File: src/rtl/ram_arbiter_pkg.sv
// Shared types and defaults for the status-RAM arbiter and its users.
// The RAM geometry defaults match the 256x8 bram instance.
package ram_arb_pkg;

  localparam int RAM_ADDR_W = 8;
  localparam int RAM_DATA_W = 8;
  localparam int N_REQ_DEF  = 4;

  typedef enum logic {
    IDLE  = 1'b0,
    OWNED = 1'b1
  } arb_state_t;

  // Width of a requester index; never zero, so a 1-requester build still elaborates.
  function automatic int idx_w(input int n);
    return (n > 1) ? $clog2(n) : 1;
  endfunction

endpackage

File: src/rtl/ram_arbiter_if.sv
// Requester-side bundle of the RAM arbiter: per-requester request/address/data
// going in, grant, ownership and broadcast read data coming back.
interface ram_arbiter_if
  import ram_arb_pkg::*;
#(
  parameter int N_REQ  = N_REQ_DEF,
  parameter int ADDR_W = RAM_ADDR_W,
  parameter int DATA_W = RAM_DATA_W
);
  localparam int OWNER_W = idx_w(N_REQ);

  logic [N_REQ-1:0]             req;
  logic [N_REQ-1:0][ADDR_W-1:0] req_addr;
  logic [N_REQ-1:0][DATA_W-1:0] req_din;
  logic [N_REQ-1:0]             req_wren;
  logic [N_REQ-1:0]             gnt;
  logic [N_REQ-1:0]             rvalid;
  logic [DATA_W-1:0]            rdata;
  logic [OWNER_W-1:0]           owner;
  logic                         owner_valid;

  modport master (
    output req, req_addr, req_din, req_wren,
    input  gnt, rvalid, rdata, owner, owner_valid
  );

  modport slave (
    input  req, req_addr, req_din, req_wren,
    output gnt, rvalid, rdata, owner, owner_valid
  );

endinterface

File: src/rtl/ram_arbiter_rr_pick.sv
// Combinational round-robin search: first requester after `last` (wrapping)
// that is requesting and not excluded.
module rr_pick #(
  parameter int N     = 4,
  parameter int IDX_W = 2
) (
  input  logic [N-1:0]     req,
  input  logic [IDX_W-1:0] last,
  input  logic [N-1:0]     excl,
  output logic             found,
  output logic [IDX_W-1:0] idx
);

  logic [N-1:0] cand;
  logic [IDX_W:0] pos;

  // NOTE: every output of a combinational block is given a default before any
  // conditional assignment, otherwise the tool infers a latch to hold it.
  always_comb begin
    cand  = req & ~excl;
    found = 1'b0;
    idx   = '0;
    pos   = '0;
    for (int k = 1; k <= N; k++) begin
      // One spare bit keeps last+k from overflowing before the wrap.
      pos = {1'b0, last} + (IDX_W+1)'(k);
      if (pos >= (IDX_W+1)'(N)) pos = pos - (IDX_W+1)'(N);
      if (!found && cand[pos[IDX_W-1:0]]) begin
        found = 1'b1;
        idx   = pos[IDX_W-1:0];
      end
    end
  end

endmodule

File: src/rtl/ram_arbiter.sv
// Round-robin owner arbiter for the single-port status RAM: ownership is held
// until the owner drops req, and read data is tagged back to whoever issued it.
module ram_arbiter
  import ram_arb_pkg::*;
#(
  parameter int N_REQ  = N_REQ_DEF,
  parameter int ADDR_W = RAM_ADDR_W,
  parameter int DATA_W = RAM_DATA_W
) (
  input  logic              clk,
  input  logic              rst_n,
  ram_arbiter_if.slave      bus,
  output logic [ADDR_W-1:0] ram_addr,
  output logic [DATA_W-1:0] ram_din,
  output logic              ram_wren,
  output logic              ram_en,
  input  logic [DATA_W-1:0] ram_dout
);

  localparam int OW = idx_w(N_REQ);

  arb_state_t       state_q, state_d;
  logic [OW-1:0]    owner_q, owner_d;
  logic [OW-1:0]    last_q, last_d;
  logic [N_REQ-1:0] gnt_q, gnt_d;
  logic             rd_pend_q, rd_pend_d;
  logic [OW-1:0]    rd_idx_q, rd_idx_d;

  logic [N_REQ-1:0] excl;
  logic             found;
  logic [OW-1:0]    win;
  logic             owner_req;
  logic             access;

  assign owner_req = bus.req[owner_q];
  assign access    = (state_q == OWNED) && owner_req;
  // The outgoing owner may not win its own handoff.
  assign excl      = (state_q == OWNED) ? (N_REQ'(1) << owner_q) : '0;

  rr_pick #(
    .N     (N_REQ),
    .IDX_W (OW)
  ) u_pick (
    .req   (bus.req),
    .last  (last_q),
    .excl  (excl),
    .found (found),
    .idx   (win)
  );

  always_comb begin
    state_d = state_q;
    owner_d = owner_q;
    last_d  = last_q;
    gnt_d   = gnt_q;
    unique case (state_q)
      IDLE: begin
        if (found) begin
          state_d = OWNED;
          owner_d = win;
          last_d  = win;
          gnt_d   = N_REQ'(1) << win;
        end
      end
      OWNED: begin
        if (!owner_req) begin
          if (found) begin
            owner_d = win;
            last_d  = win;
            gnt_d   = N_REQ'(1) << win;
          end else begin
            state_d = IDLE;
            gnt_d   = '0;
          end
        end
      end
      default: begin
        state_d = IDLE;
        gnt_d   = '0;
      end
    endcase
  end

  // RAM port follows the registered owner; idle cycles drive a quiet bus.
  always_comb begin
    ram_addr  = '0;
    ram_din   = '0;
    ram_wren  = 1'b0;
    ram_en    = 1'b0;
    rd_pend_d = 1'b0;
    rd_idx_d  = rd_idx_q;
    if (access) begin
      ram_en    = 1'b1;
      ram_addr  = bus.req_addr[owner_q];
      ram_din   = bus.req_din[owner_q];
      ram_wren  = bus.req_wren[owner_q];
      rd_pend_d = !bus.req_wren[owner_q];
      rd_idx_d  = owner_q;
    end
  end

  // NOTE: state registers use non-blocking assignments so every flop samples
  // the pre-edge values regardless of the order the blocks are evaluated in.
  always_ff @(posedge clk or negedge rst_n) begin
    if (!rst_n) begin
      state_q   <= IDLE;
      owner_q   <= '0;
      last_q    <= OW'(N_REQ - 1);
      gnt_q     <= '0;
      rd_pend_q <= 1'b0;
      rd_idx_q  <= '0;
    end else begin
      state_q   <= state_d;
      owner_q   <= owner_d;
      last_q    <= last_d;
      gnt_q     <= gnt_d;
      rd_pend_q <= rd_pend_d;
      rd_idx_q  <= rd_idx_d;
    end
  end

  assign bus.gnt         = gnt_q;
  assign bus.owner       = owner_q;
  assign bus.owner_valid = (state_q == OWNED);
  // rd_idx_q is kept separately so a read still lands after ownership moves.
  assign bus.rvalid      = rd_pend_q ? (N_REQ'(1) << rd_idx_q) : '0;
  assign bus.rdata       = ram_dout;

endmodule

File: src/flat_wrapper.sv
// flat-port wrapper written by rule: the top's interface ports become plain ports
module ram_arbiter_flat import ram_arb_pkg::*;
#(
  parameter int N_REQ  = N_REQ_DEF,
  parameter int ADDR_W = RAM_ADDR_W,
  parameter int DATA_W = RAM_DATA_W
)
  (clk, rst_n, ram_addr, ram_din, ram_wren, ram_en, ram_dout, bus_req, bus_req_addr, bus_req_din, bus_req_wren, bus_gnt, bus_rvalid, bus_rdata, bus_owner, bus_owner_valid);
  ram_arbiter_if #(.N_REQ(N_REQ), .ADDR_W(ADDR_W), .DATA_W(DATA_W)) bus_i ();
  input  logic clk;
  input  logic rst_n;
  output logic [ADDR_W-1:0] ram_addr;
  output logic [DATA_W-1:0] ram_din;
  output logic ram_wren;
  output logic ram_en;
  input  logic [DATA_W-1:0] ram_dout;
  input wire logic [$bits(bus_i.req)-1:0] bus_req;
  input wire logic [$bits(bus_i.req_addr)-1:0] bus_req_addr;
  input wire logic [$bits(bus_i.req_din)-1:0] bus_req_din;
  input wire logic [$bits(bus_i.req_wren)-1:0] bus_req_wren;
  output wire logic [$bits(bus_i.gnt)-1:0] bus_gnt;
  output wire logic [$bits(bus_i.rvalid)-1:0] bus_rvalid;
  output wire logic [$bits(bus_i.rdata)-1:0] bus_rdata;
  output wire logic [$bits(bus_i.owner)-1:0] bus_owner;
  output wire logic [$bits(bus_i.owner_valid)-1:0] bus_owner_valid;
  assign bus_i.req = bus_req;
  assign bus_i.req_addr = bus_req_addr;
  assign bus_i.req_din = bus_req_din;
  assign bus_i.req_wren = bus_req_wren;
  assign bus_gnt = bus_i.gnt;
  assign bus_rvalid = bus_i.rvalid;
  assign bus_rdata = bus_i.rdata;
  assign bus_owner = bus_i.owner;
  assign bus_owner_valid = bus_i.owner_valid;
  ram_arbiter #(.N_REQ(N_REQ), .ADDR_W(ADDR_W), .DATA_W(DATA_W)) u_core (.clk(clk), .rst_n(rst_n), .bus(bus_i), .ram_addr(ram_addr), .ram_din(ram_din), .ram_wren(ram_wren), .ram_en(ram_en), .ram_dout(ram_dout));
endmodule
File: config.mk
export PLATFORM = asap7
export DESIGN_NAME = ram_arbiter_flat
export DESIGN_NICKNAME = d
export VERILOG_FILES = /design/src/rtl/ram_arbiter_pkg.sv /design/src/rtl/ram_arbiter_if.sv /design/src/rtl/ram_arbiter_rr_pick.sv /design/src/rtl/ram_arbiter.sv /design/src/flat_wrapper.sv
export SDC_FILE = /design/constraint.sdc
export NUM_CORES = 1
export LEC_CHECK = 0
export ABC_AREA = 1
export BUFFER_PORTS_ARGS = -buffer_cell BUFx2_ASAP7_75t_R
export CAP_MARGIN = 40
export CORE_UTILIZATION = 46
export CORNER = BC
export CTS_CLUSTER_DIAMETER = 15
export DETAILED_ROUTE_END_ITERATION = 16
export HOLD_SLACK_MARGIN = 3.0
export PLACE_DENSITY = 0.83
export SLEW_MARGIN = 20
export SYNTH_ARGS = -nofsm -noshare
export SYNTH_HDL_FRONTEND = slang
export SYNTH_SLANG_ARGS = --single-unit
File: constraint.sdc
# times in ps, capacitances in fF
create_clock -name clk -period 241 [get_ports clk]
set_input_delay 24.1 -clock clk [delete_from_list [all_inputs] [get_ports clk]]
set_output_delay 24.1 -clock clk [all_outputs]
set_load 5 [all_outputs]
* Word-level counts from Yosys, hierarchy flattened
Index checks and enable logic that the tools add are counted.
W data, S select, Z words.
** Storage, ports and cells
- Register bits after elaboration :: 12
- Bits in latches :: 0
- RAM bits :: 0
- ROM bits :: 0
- Input port bits :: 82
- Output and inout port bits :: 37
- Word-level logic and storage cells :: 88
- Memories kept :: 0
** Cells by class
- $add $sub $neg :: 8
- Multiply operators :: 0
- Div/mod/pow operators :: 0
- Order comparisons :: 9
- Equal/unequal tests :: 2
- Shift-type cells :: 3
- Multiplexer cells :: 48
- Bitwise operators :: 3
- Reduce and logical (&&, ||, !) cells :: 9
** Operator list (number)
- $bmux W8 S2 :: 2
- $mux W8 :: 4
- $mux W2 :: 12
- $mux W4 :: 5
- $lt A2 B3 Y1 const B :: 5
- $mux W1 :: 15
- $bmux W1 S2 :: 6
- $ge A3 B3 Y1 const B :: 4
- $shl A1 B2 Y4 const A :: 3
- $pmux W2 S2 :: 2
- $pmux W4 S2 :: 1
- $sub A2 B1 Y2 const B :: 4
- $add A2 B2 Y3 const B :: 2
- $and A4 B4 Y4 :: 1
- $logic_and A1 B1 Y1 :: 4
- $logic_not A1 Y1 :: 4
- $not A4 Y4 :: 1
- $add A2 B1 Y3 const B :: 1
- $add A2 B3 Y3 const B :: 1
- $ne A2 B1 Y1 const B :: 1
- $ne A2 B2 Y1 const B :: 1
- $pmux W1 S2 :: 1
- $reduce_and A2 Y1 :: 1
- $not A1 Y1 :: 1

* Depth between registers and ports, before layout
Gate-level depths: netlist of run 1.
- Depth after elaboration :: 20
- Gate-level depth with buffers :: 12
- Mapped depth without buffers :: 11

* Modules after synthesis
Synthesis of run 1 repeated with hierarchy kept, for this count alone.
** Unflattened totals
- Cells, all modules :: 226
- Area total of the unflattened synthesis :: 27.396 µm²
** Modules (own cells, without submodules)
- ram_arbiter :: instances 1, cells an instance 158, area each 20.018 µm², sequential area each 4.549 µm²
- rr_pick :: instances 1, cells an instance 68, area each 7.377 µm², sequential area each 0.000 µm²

* Least setup slack after synthesis of run 1
No wires, ideal clock.
- Kind :: register to output
- Start point :: register u_core.owner_q[0], in the netlist u_core.bus.owner[0]
- End point :: output port ram_addr[5]
- Arrival time :: 211.5 ps
- Data required time :: 216.9 ps
- Path slack :: 5.4 ps
- Stages on the path, launching flop included :: 10
- Buffers on the path :: 3
- Path through :: DFFASRHQNx1 > BUFx12f > INVx6 > NOR2x1 > AOI22x1 > AO21x1 > BUFx3 > INVx2 > BUFx2 > OA21x2
** Between the ends
- Longest elaborated chain between the ends :: 4
- Elaborated cells between the ends (all ways) :: 6
- Classes of those cells :: mux: 5; reduce/logical: 1
** Ends and longest elaborated chain
- start: declaration :: line ram_arbiter.sv:23 : logic [OW-1:0] owner_q, owner_d;
- start signal: assignment :: line ram_arbiter.sv:114 : owner_q <= owner_d;
- $bmux W1 S2 :: line ram_arbiter.sv:35 : assign owner_req = bus.req[owner_q];
- $mux W1 (not written as such) :: line ram_arbiter.sv:35
- $logic_and A1 B1 Y1 :: line ram_arbiter.sv:36 : assign access = (state_q == OWNED) && owner_req;
- $mux W8 * :: line ram_arbiter.sv:92 : if (access) begin
- end: declaration :: line flat_wrapper.sv:12 : output logic [ADDR_W-1:0] ram_addr;
Every way passes the cells marked *; elsewhere a longest branch is shown, timed or not. The select of a mux whose other input is x is not followed.

* Worst setup path in the final report of run 1
- Start point :: register u_core.owner_q[0], in the netlist u_core.bus.owner[0]
- End point :: output port ram_wren
** Between the ends
- Longest elaborated chain between the ends :: 4
- Elaborated cells between the ends (all ways) :: 6
- Classes of those cells :: mux: 5; reduce/logical: 1
** Ends and longest elaborated chain
- $bmux W1 S2 :: line ram_arbiter.sv:35
- $mux W1 (not written as such) :: line ram_arbiter.sv:35
- $logic_and A1 B1 Y1 :: line ram_arbiter.sv:36
- $mux W1 * :: line ram_arbiter.sv:92
- end: declaration :: line flat_wrapper.sv:14 : output logic ram_wren;
Marked as above.

==> run_results.csv, run 1 <==
group,metric,value,unit
synthesis,synth_cell_types,31,
drt,drt_iter0_markers,27,
die,pin_count,119,
sta,finalHoldViolations,0,
clocking,clk_pin_slew,18,ps
finish,drive_gt1_share,53.4,%
place,gp_congestion,0.559,
die,num_rows,27,
synthesis,synth_fa_ha_area_share,0,%
clocking,cts_max_level,1,
place,dp_hpwl,578,um
finish,nets,405,
worst_setup_path,path_max_fanout,18,
synthesis,synth_comb_area_leader,"compound AO/OA/AOI/OAI gates",
sta,worst_slack,7.91,ps
global_routing,grt_pass1_vias,2238,
clocking,cts.path.max_buffers,2,
synthesis,synthSimpleGateAreaFrac,24.7,%
clocking,cts_tree,"built",
sta,setup-violations-final,0,
worst_setup_path,cp-end-kind,"output pin",
synthesis,synth-warning-count,1,
finish,final_common_cell,"BUFx2",
die,fp.dieH,9.42,um
global_routing,overflow,0,
drt,wl_per_cell,1.88,um
clocking,numCtsBuffers,3,
finish,area_growth,40.1,%
sta,period_needed,233,ps
finish,insertedDiodeCount,0,
synthesis,synth-seq-area-share,18.0,%
finish,mostFrequentLayoutCells,"BUFx2, AO22x1, OAI21x1",
sta,fin_crit_sh,96.7,%
synthesis,synthTopCellsByArea,"DFFASRHQNx1, AO22x1, OAI21x1",
sta,worstMarginPinSlew,50.6,ps
synthesis,netlist.area_leader.share,18.0,%
place,place_ws,13.2,ps
sta,relSlewSlack,84.2,%
worst_setup_path,crit_type,"flop to output pin",
drt,ant_nets,0,
worst_setup_path,cp.required,217,ps
sta,drv_slew,0,
worst_setup_path,arrival,209,ps
synthesis,synth_compound_area_share,44.0,%
drt,routed_wl,706,um
drt,drcViolationCount,0,
place,portBuffers,102,
global_routing,grt_pass1_wl,1.09,mm
drt,vias_per_cell,6.56,
sta,clock.fmax,4290,MHz
worst_setup_path,start_kind,"flop",
drt,vias,2465,
sta,fin_skew,2.14,ps
hold_path,hold_path.class,"input pin to async pin",
die,initial_core_util,47.2,%
synthesis,synth_area,25.3,um^2
die,fp.dieW,9.42,um
sta,rsz0062_at_grt,"false",
clocking,clock-sinks,12,
drt,drt_pass1_iterations,2,
clocking,root_buffer,"BUFx2",
synthesis,synth_ff_type,"DFFASRHQNx1",
die,dieArea,88.6,um^2
global_routing,grt_util_all_layers,9.54,%
synthesis,yosys.area.top_type,"DFFASRHQNx1",
synthesis,async_flop_share,100,%
synthesis,avgSynthCellArea,0.124,um^2
synthesis,syn_inst,204,
synthesis,synth_xor_area_share,0.634,%
synthesis,synth_seq_cells,12,
sta,tns,0,ps
clocking,clk_latency,31,ps
global_routing,grt_max_degree,19,
flow_run,cap_violations,0,
run_status,status,"complete, no violations",
die,coreArea,53.5,um^2
## flip-flops by register name (all words and copies together), names as in the netlist
register,count
u_core.bus.owner,2
u_core.last_q,2
u_core.bus.owner_valid,1
u_core.bus.gnt,4
u_core.rd_idx_q,2
u_core.rd_pend_q,1
## Yosys cell counts (2+ instances only)
cell type / number
DFFASRHQNx1: 12
INVx4: 2
AO21x1: 3
NOR2x1: 14
NAND3x1: 2
NOR3x1: 2
OA21x2: 16
BUFx2: 14
NOR3x2: 2
INVx2: 3
OR2x2: 5
AOI21x1: 14
OAI21x1: 23
AO22x1: 33
NAND2x1: 15
NAND2x2: 8
AND3x1: 4
AOI22x1: 3
BUFx12f: 2
INVx1: 15
BUFx3: 2
## critical path, cell delays in order, from the launching register on
cell and delay, ps:
DFFASRHQNx1 44, BUFx6f 19, BUFx3 17, NOR2x2 9, BUFx3 21, AO221x1 29
AND2x2 17, BUFx2 19
## repair_timing
action / in CTS / in global routing
setup buffers: 4 / 5
pin swaps: 0 / 4
gates resized for setup: 7 / 1
endpoints found under the hold margin: 12 / 0
hold buffers: 1 / 0
cloned: 1 / 0
endpoints found under the setup margin: 18 / 23
## cell type report
class                   count  area [um^2]
clock buffers               4        0.394
fillers                   298         18.1
inverters                  23         1.36
multi-input cells         149         17.7
flip-flops and latches     12         4.55
well taps                  54         1.57
tie cells                  12        0.525
repair buffers            121         9.32
repair inverters            1       0.0729
## metrics by stage
stage / instance area [um^2] / utilization (%) / instances / hold slack [ps]
finish: 35.4 / 66.2 / 376 / 6.05
global route: 35.4 / 66.2 / 376 / 5.65
CTS: 35.0 / 65.4 / 372 / 5.43
detailed placement: 34.0 / 63.5 / 362 / 28.6
global placement: 34.0 / 63.5 / 362 / 28.6
floorplan: 25.8 / - / 215 / -1.69
## kinds of logic after synthesis
| kind of cell | count (synthesis) |
|---|---|
| buffers and inverters | 42 |
| AND/OR/NAND/NOR | 55 |
| flip-flops | 12 |
| XOR/XNOR | 1 |
| AO/OA/AOI/OAI | 93 |
| other | 1 |
## final timing paths
kind                                endpoint  slack (ps)  cells past startpoint                start
max in group asynchronous   u_core.last_q[0]         209                      2                rst_n
min                        u_core.bus.gnt[0]           6                      2                rst_n
min in group clk            u_core.rd_pend_q          17                      3      bus_req_wren[0]
min reg2reg                u_core.bus.gnt[1]          50                      2    u_core.bus.gnt[1]
max reg2reg                u_core.bus.gnt[3]           8                     12  u_core.bus.owner[0]
max                                 ram_wren           8                      7  u_core.bus.owner[0]
## routing by layer
metal / track usage [%] / wire length [um]
M7: 0 / 0
M6: 0 / 0
M5: 4.48 / 63
M4: 4.05 / 98
M3: 18.8 / 313
M2: 19.2 / 230
Power of run 1 is not shown: default switching activity piles up to over one toggle a cycle in this logic, so the estimate is an artifact.
==> inputs of run 2 (changes only) <==
CORE_UTILIZATION = 50   (was 46)
PLACE_DENSITY = 0.89   (was 0.83)
clock period = 275 ps   (was 241 ps; I/O delays follow)
==> run_results.csv, run 2 (synthesized netlist as in run 1, its figures left out) <==
group,metric,value,unit
run_status,status,"complete, no violations",
drt,route.m4.wl,99,um
clocking,cts_max_level,1,
drt,wl_m3,298,um
clocking,cts.path.max_buffers,2,
place,portBuffers,102,
clocking,numCtsBuffers,3,
finish,drive_gt1_share,51.6,%
sta,period_needed,266,ps
die,initial_core_util,50.9,%
flow_run,cap_violations,0,
finish,final_common_cell,"BUFx2",
sta,fin_skew,1.77,ps
finish,insertedDiodeCount,0,
die,dieArea,83.0,um^2
finish,mostFrequentLayoutCells,"BUFx2, AO22x1, OAI21x1",
drt,ant_nets,0,
clocking,cts_setup_buffers,0,
sta,fin_crit_sh,96.7,%
sta,relSlewSlack,75.5,%
finish,utilization,68.9,%
sta,setup-violations-final,0,
worst_setup_path,crit_type,"flop to output pin",
worst_setup_path,arrival,238,ps
sta,finalHoldViolations,0,
global_routing,grt_util_all_layers,9.87,%
global_routing,grt_pass1_vias,2214,
drt,drt_pass1_iterations,2,
place,place_ws,29.6,ps
sta,tns,0,ps
place,dp_hpwl,583,um
sta,worstMarginPinSlew,78.4,ps
finish,nets,395,
finish,area_growth,35.2,%
worst_setup_path,cp-end-kind,"output pin",
place,gp_congestion,0.586,
drt,routed_wl,681,um
drt,vias_per_cell,6.63,
drt,wl_m2,210,um
die,coreArea,49.7,um^2
sta,drv_slew,0,
clocking,cts_tree,"built",
die,fp.dieW,9.11,um
worst_setup_path,path_max_fanout,19,
worst_setup_path,cp.required,248,ps
finish,fin_area,34.2,um^2
worst_setup_path,start_kind,"flop",
clocking,clock-sinks,12,
clocking,root_buffer,"BUFx2",
die,fp.dieH,9.11,um
clocking,clk_pin_slew,17,ps
die,pin_count,119,
sta,rsz0062_at_grt,"false",
hold_path,hold_path.class,"input pin to async pin",
drt,drcViolationCount,0,
clocking,clk_latency,31,ps
drt,vias,2415,
drt,drt_iter0_markers,29,
global_routing,grt_pass1_wl,1.03,mm
sta,worst_slack,9.09,ps
die,num_rows,26,
sta,clock.fmax,3760,MHz
drt,wl_per_cell,1.87,um
global_routing,overflow,0,
finish,largest_reg_flops,4,
global_routing,grt_max_degree,20,
place,placed_cell_area,33.6,um^2
[run 2: worst paths after layout]
check,start,to,slack (ps),cells past startpoint
worst min register to register,u_core.last_q[0],u_core.last_q[0],46,1
worst max register to register,u_core.bus.owner_valid,u_core.bus.gnt[3],25,10
max in group asynchronous,rst_n,u_core.last_q[1],238,2
min in group clk,bus_req_wren[0],u_core.rd_pend_q,21,3
worst min-delay path,rst_n,u_core.bus.gnt[0],9,2
worst max-delay path,u_core.bus.owner[1],ram_din[7],9,8
[run 2: area by class of cell]
| cell class | instances | area [um^2] |
|---|---|---|
| clock buffers | 4 | 0.394 |
| fillers | 275 | 15.5 |
| inverters | 23 | 1.36 |
| multi-input cells | 149 | 17.6 |
| flip-flops and latches | 12 | 4.55 |
| well taps | 52 | 1.52 |
| tie cells | 12 | 0.525 |
| repair buffers | 111 | 8.21 |
| repair inverters | 1 | 0.0583 |
[run 2: per-layer routing]
| layer | vias to the layer above | GRT usage (%) |
|---|---|---|
| M7 | - | 0 |
| M6 | 0 | 0.0842 |
| M5 | 2 | 4.30 |
| M4 | 76 | 3.44 |
| M3 | 207 | 19.6 |
| M2 | 1219 | 20.7 |
| M1 | 911 | - |
[run 2: worst max-delay path, cell delays in order, from the launching register on]
cell	delay [ps]
DFFASRHQNx1	41
BUFx3	29
INVx8	11
NOR2x2	22
AOI22x1	12
AO21x2	30
INVx2	19
OA21x2	18
BUFx2	19
[run 2: repair_timing]
action | CTS | global route
setup endpoints to repair | 17 | 17
gates resized for setup | 1 | 3
hold buffers | 1 | 0
endpoints found under the hold margin | 12 | 0
pin swaps | 0 | 0
gates cloned | 0 | 1
[run 2: per-stage QoR]
| step | hold WS, ps | std cells |
|---|---|---|
| finish | 8.78 | 364 |
| CTS | 9.52 | 363 |
| global route | 10.4 | 364 |
| global placement | 31.8 | 358 |
| detailed placement | 32.0 | 358 |
| floorplan | 1.71 | 215 |
Power of run 2 is left out for the same reason.
==> inputs of run 3 (changes only) <==
CELL_PAD_IN_SITES_DETAIL_PLACEMENT = 1   (was unset)
CELL_PAD_IN_SITES_GLOBAL_PLACEMENT = 2   (was unset)
CORE_UTILIZATION = 28   (was 50)
PLACE_DENSITY = unset   (was 0.89)
PLACE_DENSITY_LB_ADDON = 0.1   (was unset)
==> run_results.csv, run 3 (synthesized netlist as in run 1, its figures left out) <==
group,metric,value,unit
place,portBuffers,102,
finish,drive_gt1_share,51.3,%
drt,route.m4.wl,77,um
finish,fillCellCount,608,
die,fp.dieH,11.5,um
global_routing,grt_pass1_wl,1.21,mm
sta,drv_slew,0,
drt,vias_per_cell,6.09,
place,dp_hpwl,654,um
clocking,clock-sinks,12,
clocking,numCtsBuffers,3,
worst_setup_path,cp-end-kind,"output pin",
place,gp_congestion,0.537,
worst_setup_path,arrival,238,ps
sta,setup-violations-final,0,
drt,ant_nets,0,
worst_setup_path,r2r-start,"u_core.bus.owner_valid",
clocking,cts.path.max_buffers,2,
die,pin_count,119,
sta,worstMarginPinSlew,78.8,ps
sta,tns,0,ps
sta,rsz0062_at_grt,"false",
finish,largest_reg_flops,4,
worst_setup_path,r2r_end,"u_core.bus.gnt[1]",
clocking,root_buffer,"BUFx2",
drt,top_layer_used,"M5",
worst_setup_path,start_kind,"flop",
finish,mostFrequentLayoutCells,"BUFx2, AO22x1, OAI21x1",
die,fp.dieW,11.5,um
worst_setup_path,crit_type,"flop to output pin",
sta,fin_skew,1.90,ps
drt,drt_pass1_iterations,4,
global_routing,overflow,0,
finish,insertedDiodeCount,0,
clocking,clk_pin_slew,17,ps
clocking,clk_latency,31,ps
hold_path,hold_path.class,"input pin to async pin",
drt,drt_iter0_markers,46,
drt,routed_wl,772,um
drt,vias,2315,
die,initial_core_util,29.2,%
global_routing,grt_max_degree,20,
clocking,cts_tree,"built",
die,dieArea,132,um^2
run_status,status,"complete, no violations",
flow_run,cap_violations,0,
clocking,cts_max_level,1,
drt,wl_m2,283,um
sta,fin_crit_sh,96.6,%
finish,nets,395,
drt,wl_per_cell,2.03,um
sta,relSlewSlack,75.4,%
die,num_rows,34,
drt,wl_m3,281,um
sta,finalHoldViolations,0,
finish,utilization,39.9,%
worst_setup_path,cp.required,248,ps
global_routing,grt_util_all_layers,7.22,%
sta,holdWs,8.45,ps
sta,clock.fmax,3760,MHz
sta,period_needed,266,ps
drt,drcViolationCount,0,
finish,final_common_cell,"BUFx2",
global_routing,grt_pass1_vias,2354,
finish,area_growth,36.9,%
worst_setup_path,path_max_fanout,17,
worst_setup_path,reg2reg_slack,26,ps
worst_setup_path,worstRegToRegCells,10,
die,coreArea,86.8,um^2
run 3: changes by cell type in the layout (fill, tap and decap cells not counted):
cell	delta
NOR2x2	-1
BUFx3	-1
NOR2x1	+1
BUFx4f	+1
run 3: final cells by class:
class,count,area (um^2),share of cell area [%]
multi-input cells,149,17.5,50.6
repair buffers,111,8.24,23.8
flip-flops and latches,12,4.55,13.1
inverters,23,1.36,3.91
well taps,68,1.98,5.72
clock buffers,4,0.394,1.14
repair inverters,1,0.0583,0.168
tie cells,12,0.525,1.52
run 3: through the flow:
stage	instance area, um^2	std cells	setup slack (ps)
after global placement	34.0	373	27.0
final	34.6	380	9.31
after CTS	34.5	379	4.96
after detailed placement	34.0	373	27.7
after global routing	34.6	380	0.631
after floorplan	25.8	215	36.0
run 3: worst max-delay path by stage:
| stage | startpoint | end | slack (ps) |
|---|---|---|---|
| after global placement | u_core.bus.owner_valid | u_core.bus.gnt[3] | 27 |
| after floorplan | u_core.bus.owner[0] | ram_addr[5] | 36 |
| final | u_core.bus.owner[0] | ram_wren | 9 |
| after CTS | u_core.bus.owner[0] | ram_wren | 5 |
| after detailed placement | u_core.bus.owner[0] | ram_wren | 28 |
| after global routing | u_core.bus.owner[0] | ram_wren | 0.6 |
run 3: what timing repair did:
item,in CTS,in global routing
hold buffers,1,0
setup buffers,0,1
pin swaps,1,0
gates cloned,1,0
gates resized for setup,3,1
setup endpoints to repair,17,9
endpoints found under the hold margin,12,0
run 3: routing by layer:
| metal | track usage (%) | up-vias |
|---|---|---|
| M7 | 0 | - |
| M6 | 0 | 0 |
| M5 | 6.80 | 0 |
| M4 | 3.20 | 91 |
| M3 | 10.9 | 156 |
| M2 | 15.5 | 1157 |
| M1 | - | 911 |
run 3: critical path: stages (launching register included):
cell and delay (ps):
DFFASRHQNx1 42, BUFx4f 25, INVx6 11, NOR2x1 11, BUFx3 24, AO22x1 24, AO221x1 27, AND2x2 18
BUFx2 19
Power of run 3 is left out for the same reason.
